[src/rtl/keypad_scan_pkg.sv]
// Shared types and helpers for the 4x4 keypad scanner.
// Build with KEYPAD_ACCUM_EN to add the hex-entry accumulator.
package keypad_scan_pkg;

  typedef enum logic [1:0] {SCAN, DEBOUNCE, PRESSED, RELEASE} kp_state_e;

  localparam logic [3:0] ROW0     = 4'b1110;
  localparam logic [3:0] ROW1     = 4'b1101;
  localparam logic [3:0] ROW2     = 4'b1011;
  localparam logic [3:0] ROW3     = 4'b0111;
  localparam logic [3:0] COL_IDLE = 4'b1111;

  // Index of the single low bit in an active-low one-hot vector.
  function automatic logic [1:0] low_idx(input logic [3:0] v);
    case (v)
      ROW1:    low_idx = 2'd1;
      ROW2:    low_idx = 2'd2;
      ROW3:    low_idx = 2'd3;
      default: low_idx = 2'd0;
    endcase
  endfunction

  function automatic logic one_low(input logic [3:0] v);
    return $countones(~v) == 1;
  endfunction

  function automatic int cnt_w(input int n);
    return (n > 1) ? $clog2(n) : 1;
  endfunction

endpackage

[src/rtl/keypad_scan_if.sv]
// Key delivery handshake between the scanner (master) and its consumer (slave).
// KEYPAD_ACCUM_EN adds the value bus carrying the hex-entry accumulator.
interface keypad_scan_if;
  logic [3:0]  key_code;
  logic        key_valid;
  logic        key_ack;
  logic        ovf;
`ifdef KEYPAD_ACCUM_EN
  logic [31:0] value;
`endif

  modport master (input key_ack, output key_code, key_valid, ovf
`ifdef KEYPAD_ACCUM_EN
    , value
`endif
  );
  modport slave (output key_ack, input key_code, key_valid, ovf
`ifdef KEYPAD_ACCUM_EN
    , value
`endif
  );
endinterface

[src/rtl/keypad_scan_debounce.sv]
// Column synchronizer plus stability counter: counts while the synchronized
// columns match pat_i and en_i is high, clears on any mismatch or when idle.
module kp_debounce
  import keypad_scan_pkg::*;
#(
  parameter int DEBOUNCE_CYC = 1000000
) (
  input  logic       clk,
  input  logic       rst,
  input  logic [3:0] col_i,
  input  logic       en_i,
  input  logic [3:0] pat_i,
  output logic [3:0] col_s_o,
  output logic       done_o,
  output logic       miss_o
);
  localparam int CW = cnt_w(DEBOUNCE_CYC);

  logic [3:0]    sync1_q, sync2_q;
  logic [CW-1:0] cnt_q, cnt_d;
  logic          match, term;

  assign match   = (sync2_q == pat_i);
  assign term    = (cnt_q == CW'(DEBOUNCE_CYC - 1));
  assign col_s_o = sync2_q;
  assign done_o  = en_i && match && term;
  assign miss_o  = en_i && !match;

  always_comb begin
    cnt_d = '0;
    if (en_i && match && !term) cnt_d = cnt_q + 1'b1;
  end

  always_ff @(posedge clk) begin
    if (!rst) begin
      sync1_q <= COL_IDLE;
      sync2_q <= COL_IDLE;
      cnt_q   <= '0;
    end else begin
      sync1_q <= col_i;
      sync2_q <= sync1_q;
      cnt_q   <= cnt_d;
    end
  end
endmodule

[src/rtl/keypad_scan.sv]
// 4x4 matrix keypad scanner: row rotation, single-key capture, press/release
// debounce and a one-deep key register with overflow flag (KEYPAD_ACCUM_EN: value).
module keypad_scan
  import keypad_scan_pkg::*;
#(
  parameter int SCAN_DIV     = 50000,
  parameter int DEBOUNCE_CYC = 1000000
) (
  input  logic         clk,
  input  logic         rst,
  output logic [3:0]   row,
  input  logic [3:0]   col,
  keypad_scan_if.master kp
);
  localparam int DW = cnt_w(SCAN_DIV);

  kp_state_e     state_q;
  logic [DW-1:0] div_q;
  logic [3:0]    row_q, pat_q, key_q, code_q;
  logic          valid_q, ovf_q;
  logic [3:0]    col_s, db_pat;
  logic          db_en, db_done, db_miss;
  logic          deliver, ack, accept;

  // RELEASE reuses the same counter, just waiting for an all-idle pattern.
  assign db_en  = (state_q == DEBOUNCE) || (state_q == RELEASE);
  assign db_pat = (state_q == RELEASE) ? COL_IDLE : pat_q;

  kp_debounce #(.DEBOUNCE_CYC(DEBOUNCE_CYC)) u_db (
    .clk     (clk),
    .rst     (rst),
    .col_i   (col),
    .en_i    (db_en),
    .pat_i   (db_pat),
    .col_s_o (col_s),
    .done_o  (db_done),
    .miss_o  (db_miss)
  );

  assign deliver = (state_q == DEBOUNCE) && db_done;
  assign ack     = kp.key_ack && valid_q;
  assign accept  = deliver && (!valid_q || kp.key_ack);

`ifdef KEYPAD_ACCUM_EN
  logic [31:0] value_q;
  always_ff @(posedge clk) begin
    if (!rst)        value_q <= '0;
    else if (accept) value_q <= (key_q == 4'hF) ? 32'h0 : {value_q[27:0], key_q};
  end
  assign kp.value = value_q;
`endif

  always_ff @(posedge clk) begin
    if (!rst) begin
      state_q <= SCAN;
      div_q   <= '0;
      row_q   <= ROW0;
      pat_q   <= COL_IDLE;
      key_q   <= '0;
      code_q  <= '0;
      valid_q <= 1'b0;
      ovf_q   <= 1'b0;
    end else begin
      unique case (state_q)
        SCAN: begin
          if (div_q == DW'(SCAN_DIV - 1)) begin
            div_q <= '0;
            if (one_low(col_s)) begin
              state_q <= DEBOUNCE;
              pat_q   <= col_s;
              key_q   <= {low_idx(row_q), low_idx(col_s)};
            end else begin
              row_q <= {row_q[2:0], row_q[3]};
            end
          end else begin
            div_q <= div_q + 1'b1;
          end
        end
        DEBOUNCE: begin
          if (db_done)      state_q <= PRESSED;
          else if (db_miss) state_q <= SCAN;
        end
        PRESSED: if (col_s == COL_IDLE) state_q <= RELEASE;
        RELEASE: begin
          if (db_done)      state_q <= SCAN;
          else if (db_miss) state_q <= PRESSED;
        end
      endcase

      if (ack) begin
        valid_q <= 1'b0;
        ovf_q   <= 1'b0;
      end
      // Delivery wins over a same-cycle ack so the new key stays valid.
      if (deliver) begin
        if (accept) begin
          code_q  <= key_q;
          valid_q <= 1'b1;
        end else begin
          ovf_q <= 1'b1;
        end
      end
    end
  end

  assign row          = row_q;
  assign kp.key_code  = code_q;
  assign kp.key_valid = valid_q;
  assign kp.ovf       = ovf_q;
endmodule
[src/flat_wrapper.sv]
// flat-port wrapper written by rule: the top's interface ports become plain ports
module keypad_scan_flat import keypad_scan_pkg::*;
#(
  parameter int SCAN_DIV     = 50000,
  parameter int DEBOUNCE_CYC = 1000000
)
  (clk, rst, row, col, kp_key_ack, kp_key_code, kp_key_valid, kp_ovf);
  keypad_scan_if kp_i ();
  input  logic clk;
  input  logic rst;
  output logic [3:0] row;
  input  logic [3:0] col;
  input wire logic [$bits(kp_i.key_ack)-1:0] kp_key_ack;
  output wire logic [$bits(kp_i.key_code)-1:0] kp_key_code;
  output wire logic [$bits(kp_i.key_valid)-1:0] kp_key_valid;
  output wire logic [$bits(kp_i.ovf)-1:0] kp_ovf;
  assign kp_i.key_ack = kp_key_ack;
  assign kp_key_code = kp_i.key_code;
  assign kp_key_valid = kp_i.key_valid;
  assign kp_ovf = kp_i.ovf;
  keypad_scan #(.SCAN_DIV(SCAN_DIV), .DEBOUNCE_CYC(DEBOUNCE_CYC)) u_core (.clk(clk), .rst(rst), .row(row), .col(col), .kp(kp_i));
endmodule
[config.mk]
export PLATFORM = ihp-sg13g2
export DESIGN_NAME = keypad_scan_flat
export DESIGN_NICKNAME = d
export VERILOG_FILES = /design/src/rtl/keypad_scan_pkg.sv /design/src/rtl/keypad_scan_if.sv /design/src/rtl/keypad_scan_debounce.sv /design/src/rtl/keypad_scan.sv /design/src/flat_wrapper.sv
export SDC_FILE = /design/constraint.sdc
export NUM_CORES = 1
export LEC_CHECK = 0
export BUFFER_PORTS_ARGS = -buffer_cell sg13g2_buf_2
export CELL_PAD_IN_SITES_DETAIL_PLACEMENT = 0
export CELL_PAD_IN_SITES_GLOBAL_PLACEMENT = 1
export CORE_ASPECT_RATIO = 1.25
export CORE_MARGIN = 20
export CORE_UTILIZATION = 47
export CTS_CLUSTER_DIAMETER = 200
export DETAILED_ROUTE_END_ITERATION = 8
export PLACE_DENSITY_LB_ADDON = 0.1
export RECOVER_POWER = 50
export SETUP_SLACK_MARGIN = 0.2
export SLEW_MARGIN = 20
export SYNTH_ARGS = -nofsm -noshare
export SYNTH_HDL_FRONTEND = slang
export SYNTH_SLANG_ARGS = --single-unit
[constraint.sdc]
create_clock -name clk -period 1.8 [get_ports clk]
set_input_delay 0.36 -clock clk [delete_from_list [all_inputs] [get_ports clk]]
set_output_delay 0.36 -clock clk [all_outputs]
set_load 0.05 [all_outputs]
==> results.ini, run 1 <==
[status]
status = complete, but fails checks
violations = fanout limit

[floorplan]
core_region_area_mm2 = 0.0121
dieHeight_um = 166
nWellTaps = 0
dieArea_mm2 = 0.0232
die_x_um = 140
ios = 17
rows = 32
start_util = 0.491

[layout]
fillCellCount = 680
nets = 449
drive_gt1_frac = 0.0545
insertedDiodeCount = 0
final_cells = 440
multiInputGateArea_mm2 = 0.00254
final_cell_mix = dfrbpq_1 (64), tiehi (64), nor2_1 (42), buf_1 (27), nand3_1 (23)
seq_area_mm2 = 0.00314
area_growth_pct = 15.7

[clock_tree]
root_buffer = buf_4
postCtsSetupBuffers = 0
hold_buffers = 0
path_clk_slew_ns = 0.03
cts.path.max_buffers = 2
cts_tree = done
clk_latency_ns = 0.33
clkSinkCount = 64
cts_resized = 0
cts_buffers = 17
htreeDepth = 4

[route]
route.detailed.drc = 0
routedWlPerCell_um = 19.2
ant_nets = 0
routed_wl_um = 8440
avgViaCountPerCell = 5.40
drt_iter0_markers = 97
via_count = 2377
dr.pass1.iters = 4

[logic_synthesis]
synth_cells = 341
synthDistinctLibCells = 31
seq_area_frac_synth = 0.529
ys_ff_latch = 64
synth_flop_cell = dfrbpq_1
syn_area_per_cell_um2 = 17.4
syn_area_mm2 = 0.00592
ys.warnings.count = 1

[power_and_ir_drop]
power.density_mw_per_mm2 = 440
leakage_uw = 0.352
vdd_ir_drop_max_mv = 3.72

[critical_path]
slowest_delay_ns = 0.33
start_kind = register
critPathArrivalTime_ns = 1.74
crit_chain = and2_1 > a221oi_1 > nor4_1 > and4_1 > mux2_1
crit_path_top_delay_cell = nor4_1
path_buf_inv = 0
worstSetupPathType = register to register
cp.required_ns = 2.01
critPathTopFamily = simple AND/OR/NAND/NOR gates
end_kind = register
worstPathMaxFanout = 8

[worst_hold_path]
hold_class = input pin to register

[placement]
dpl.cell_count = 422
dpl.hpwl_um = 6430
place_congestion = 0.474
dp_slack_ns = 0.314
io_buffers = 16

[grt]
grt_max_degree = 17
antenna_found_initial = 0
gr-usage-all-layers = 0.0555
grt_overflow_total = 0
grt_pass1_vias = 2423
grt_pass1_wl_um = 14100

[timing]
setup_ws_ns = 0.277
layout_min_cycle_time_ns = 1.52
period_share = 0.846
worst_pin_slew_ns = 0.483
finalSetupTns_ns = 0
setup_viol = 0
drv_fanout = 1
finalClockSkew_ns = 0.00363
max_freq_ghz = 0.657
finalHoldViolCount = 0
slew_viol_final = 0
rsz0062_at_grt = no
max_slew_margin = 0.807

[job]
drv_cap = 0

final timing paths:
kind,from,to,slack [ns],depth (start not counted)
setup / recovery,u_core.u_db.col_s_o[1]$_SDFF_PN1_,u_core.kp.key_code[2]$_SDFFE_PN0P_,0.28,5
setup reg to reg,u_core.u_db.col_s_o[1]$_SDFF_PN1_,u_core.kp.key_code[2]$_SDFFE_PN0P_,0.28,5
hold reg to reg,u_core.u_db.sync1_q[1]$_SDFF_PN1_,u_core.u_db.col_s_o[1]$_SDFF_PN1_,0.26,1
hold / removal,col[0],u_core.u_db.sync1_q[0]$_SDFF_PN1_,0.19,2
cells in the mapped netlist (5+ instances only):
cell      instances  area share
a21oi_1           8       0.012
nor2b_1           6      0.0092
inv_1            16       0.015
nand4_1          16       0.029
and3_1            5       0.011
nor4_1            8       0.015
xor2_1           20       0.049
xnor2_1          19       0.047
and4_1            5       0.012
a22oi_1           5      0.0092
nand3_1          23       0.035
o21ai_1          14       0.021
nand2b_1         13       0.020
buf_1             7      0.0086
and2_1           20       0.031
dfrbpq_1         64        0.53
nor2_1           42       0.051
nand2_1          21       0.026
per-layer routing:
layer,vias to the layer above,routed length [µm],share of wire,GRT usage
Metal4,0,176,0.021,0
Metal3,30,3360,0.40,0.0800
Metal1,1350,-,-,-
Metal2,997,4900,0.58,0.152
Metal5,-,0,0,0
report_power, final:
part           switching (µW)  total, µW  internal [µW]
clock                     372       1040            668
sequential               7.29       1910           1900
combinational            49.7       71.1           21.4
state kept, by name (all words and copies together), names as in the netlist, 2 cells and up:
register / cells
u_core.row: 4
u_core.pat_q: 4
u_core.key_q: 4
u_core.u_db.cnt_q: 20
u_core.kp.key_code: 4
u_core.state_q: 2
u_core.div_q: 16
u_core.u_db.sync1_q: 4
u_core.u_db.col_s_o: 4
cell type report:
type                       instances  area share
timing repair buffer              32      0.0352
multi-input combinational        247       0.370
clock buffer                      17      0.0572
tie                               64      0.0677
sequential                        64       0.457
inverter                          16      0.0127
metrics by stage:
stage	total power (µW)	hold slack (ns)	area [µm²]	util
finish	3020	0.187	6860	0.568
detailed placement	1990	0.255	6510	0.539
floorplan	1980	0.253	6380	-
global placement	1990	0.255	6510	0.539
CTS	3050	0.168	6900	0.572
global route	3110	0.153	6860	0.568
cell families (layout without fill, tap and decap cells):
logic type | Yosys count | count (layout) | synth area share
AOI/OAI and AO/OA | 31 | 31 | 0.0523
xor gates and xnor gates | 39 | 39 | 0.0956
buffers and inverters | 29 | 65 | 0.0358
DFF | 64 | 64 | 0.529
muxes | 4 | 4 | 0.0123
other | 1 | 64 | 0.00123
and+or+nand+nor | 173 | 173 | 0.274
(Power assumes the default switching activity.)
==> inputs of run 2 (changes only) <==
Settings changed: CORE_UTILIZATION 47 to 45.
Clock period 1.8 ns to 1.34 ns, I/O delays scaled along.
==> run 2 against run 1 <==
The run still ends with fanout limit unresolved; sequential share of layout area decreased by 5.4 points; cell count increased by 17%; setup slack got worse by 0.17 ns; register-to-register slack got worse by 0.17 ns; sequential power increased by 34%; sequential cell count unchanged; fmax increased by 24%; via count increased by 12%; largest power group unchanged.
==> results.ini, run 2 (synthesis gave the netlist of run 1 again) <==
[timing]
rsz0062_at_grt = yes  ; was no
max_freq_ghz = 0.811  ; was 0.657 GHz
period_share = 0.920  ; was 0.846
slew_viol_final = 0  ; unchanged
finalSetupTns_ns = 0  ; unchanged
setup_ws_ns = 0.107  ; was 0.277 ns
layout_min_cycle_time_ns = 1.23  ; was 1.52 ns
max_slew_margin = 0.904  ; was 0.807
finalHoldViolCount = 0  ; unchanged
drv_fanout = 1  ; unchanged
finalClockSkew_ns = 0.00294  ; was 0.00363 ns
setup_viol = 0  ; unchanged
worst_pin_slew_ns = 0.240  ; was 0.483 ns

[critical_path]
worstPathMaxFanout = 8  ; unchanged
crit_path_top_delay_cell = or4_1  ; was nor4_1
reg2regPathDepth = 7  ; was 5
r2r-start = u_core.state_q[1]$_SDFFE_PN0P_  ; was u_core.u_db.col_s_o[1]$_SDFF_PN1_
critPathTopFamily = simple AND/OR/NAND/NOR gates  ; unchanged
cp.depth = 7  ; was 5
cp.required_ns = 1.54  ; was 2.01 ns
crit_top_cell = buf_1
startpoint = u_core.state_q[1]$_SDFFE_PN0P_  ; was u_core.u_db.col_s_o[1]$_SDFF_PN1_
reg2reg_to = u_core.pat_q[1]$_SDFFE_PN1P_  ; was u_core.kp.key_code[2]$_SDFFE_PN0P_
path_buf_inv = 3  ; was 0
end_kind = register  ; unchanged
start_kind = register  ; unchanged
worstSetupEndpoint = u_core.pat_q[1]$_SDFFE_PN1P_  ; was u_core.kp.key_code[2]$_SDFFE_PN0P_
r2r_slack_ns = 0.11  ; was 0.28 ns
crit_chain = buf_1 > nand3b_1 > buf_1 > or4_1 > buf_8 > o21ai_1 > nand3_1  ; was and2_1 > a221oi_1 > nor4_1 > and4_1 > mux2_1
slowest_delay_ns = 0.28  ; was 0.33 ns
critPathArrivalTime_ns = 1.43  ; was 1.74 ns
worstSetupPathType = register to register  ; unchanged

[route]
drt_iter0_markers = 126  ; was 97
via_count = 2657  ; was 2,377
route.detailed.drc = 0  ; unchanged
routed_wl_um = 9520  ; was 8440 µm
ant_nets = 0  ; unchanged
dr.pass1.iters = 4  ; unchanged
avgViaCountPerCell = 5.18  ; was 5.40
routedWlPerCell_um = 18.6  ; was 19.2 µm

[floorplan]
dieArea_mm2 = 0.0240  ; was 0.0232 mm²
dieHeight_um = 168  ; was 166 µm
start_util = 0.465  ; was 0.491
nWellTaps = 0  ; unchanged
die_x_um = 143  ; was 140 µm
core_region_area_mm2 = 0.0128  ; was 0.0121 mm²
rows = 33  ; was 32
ios = 17  ; unchanged

[power_and_ir_drop]
power.density_mw_per_mm2 = 542  ; was 440 mW/mm²
p_total_uw = 4250  ; was 3020 µW
leakage_uw = 0.345  ; was 0.352 µW
vdd_ir_drop_max_mv = 7.60  ; was 3.72 mV

[placement]
dpl.cell_count = 451  ; was 422
dp_slack_ns = 0.0208  ; was 0.314 ns
io_buffers = 16  ; unchanged
dpl.hpwl_um = 6930  ; was 6430 µm
place_congestion = 0.467  ; was 0.474
placed_cell_area_mm2 = 0.00674  ; was 0.00651 mm²

[grt]
antenna_found_initial = 0  ; unchanged
grt_max_degree = 17  ; unchanged
gr-usage-all-layers = 0.0593  ; was 0.0555
grt_pass1_wl_um = 16000  ; was 14,100 µm
grt_overflow_total = 0  ; unchanged
grt_pass1_vias = 2721  ; was 2,423

[job]
drv_cap = 0  ; unchanged

[status]
violations = fanout limit  ; unchanged
status = complete, but fails checks  ; unchanged

[clock_tree]
root_buffer = buf_4  ; unchanged
clkSinkCount = 64  ; unchanged
cts_tree = done  ; unchanged
cts_buffers = 17  ; unchanged
htreeDepth = 4  ; unchanged
clk_latency_ns = 0.33  ; about the same
path_clk_slew_ns = 0.03  ; about the same
hold_buffers = 0  ; unchanged
cts.path.max_buffers = 2  ; unchanged

[layout]
drive_gt1_frac = 0.179  ; was 0.0545
largest_reg_flops = 20  ; unchanged
fin_area_mm2 = 0.00783  ; was 0.00686 mm²
final_cells = 513  ; was 440
final_cell_mix = buf_1 (79), tiehi (64), dfrbpq_1 (50), nor2_1 (27), nand3_1 (23)  ; was dfrbpq_1 (64), tiehi (64), nor2_1 (42), buf_1 (27), nand3_1 (23)
area_growth_pct = 32.2  ; was 15.7%
top_register = u_core.u_db.cnt_q  ; unchanged
nets = 507  ; was 449
top_regs = u_core.u_db.cnt_q x20, u_core.div_q x16  ; unchanged
insertedDiodeCount = 0  ; unchanged
final_common_cell = buf_1

[worst_hold_path]
worstHoldPathCells = 2  ; unchanged
hold_class = input pin to register  ; unchanged

-- run 2: worst min path at each step --
stage	start	to	slack, ns
floorplan	u_core.u_db.sync1_q[0]$_SDFF_PN1_	u_core.u_db.col_s_o[0]$_SDFF_PN1_	0.25
global placement	u_core.u_db.sync1_q[1]$_SDFF_PN1_	u_core.u_db.col_s_o[1]$_SDFF_PN1_	0.25
detailed placement	u_core.u_db.sync1_q[0]$_SDFF_PN1_	u_core.u_db.col_s_o[0]$_SDFF_PN1_	0.26
CTS	col[0]	u_core.u_db.sync1_q[0]$_SDFF_PN1_	0.08
global route	col[3]	u_core.u_db.sync1_q[3]$_SDFF_PN1_	0.07
finish	col[3]	u_core.u_db.sync1_q[3]$_SDFF_PN1_	0.09
-- run 2: power by group --
group / internal, µW / switching [µW]
registers: 2550 / 8.88
clock network: 1020 / 552
logic: 36.4 / 71.5
total: 3610 / 633
-- run 2: final cells by class --
class | count | area, µm²
timing repair buffer | 90 | 913
multi-input combinational | 247 | 2710
sequential | 64 | 3160
fill | 697 | 4920
inverter | 16 | 87.1
clock buffer | 32 | 501
tie | 64 | 464
-- run 2: per-layer routing --
metal / track usage / routed length (µm) / vias to the layer above
Metal1: - / - / 1497
Metal5: 0 / 0 / -
Metal4: 0 / 253 / 0
Metal3: 0.0855 / 3560 / 39
Metal2: 0.160 / 5700 / 1121
-- run 2: per-stage QoR --
stage               hold slack (ns)   util
CTS                          0.0792  0.595
global placement              0.255  0.528
global route                 0.0719  0.614
finish                       0.0918  0.614
floorplan                     0.253      -
detailed placement            0.256  0.528
-- run 2: what timing repair did --
action / in CTS / in global routing
setup endpoints to repair: 48 / 50
setup buffers: 22 / 8
pin swaps: 20 / 32
cloned: 0 / 0
gates resized for setup: 41 / 34
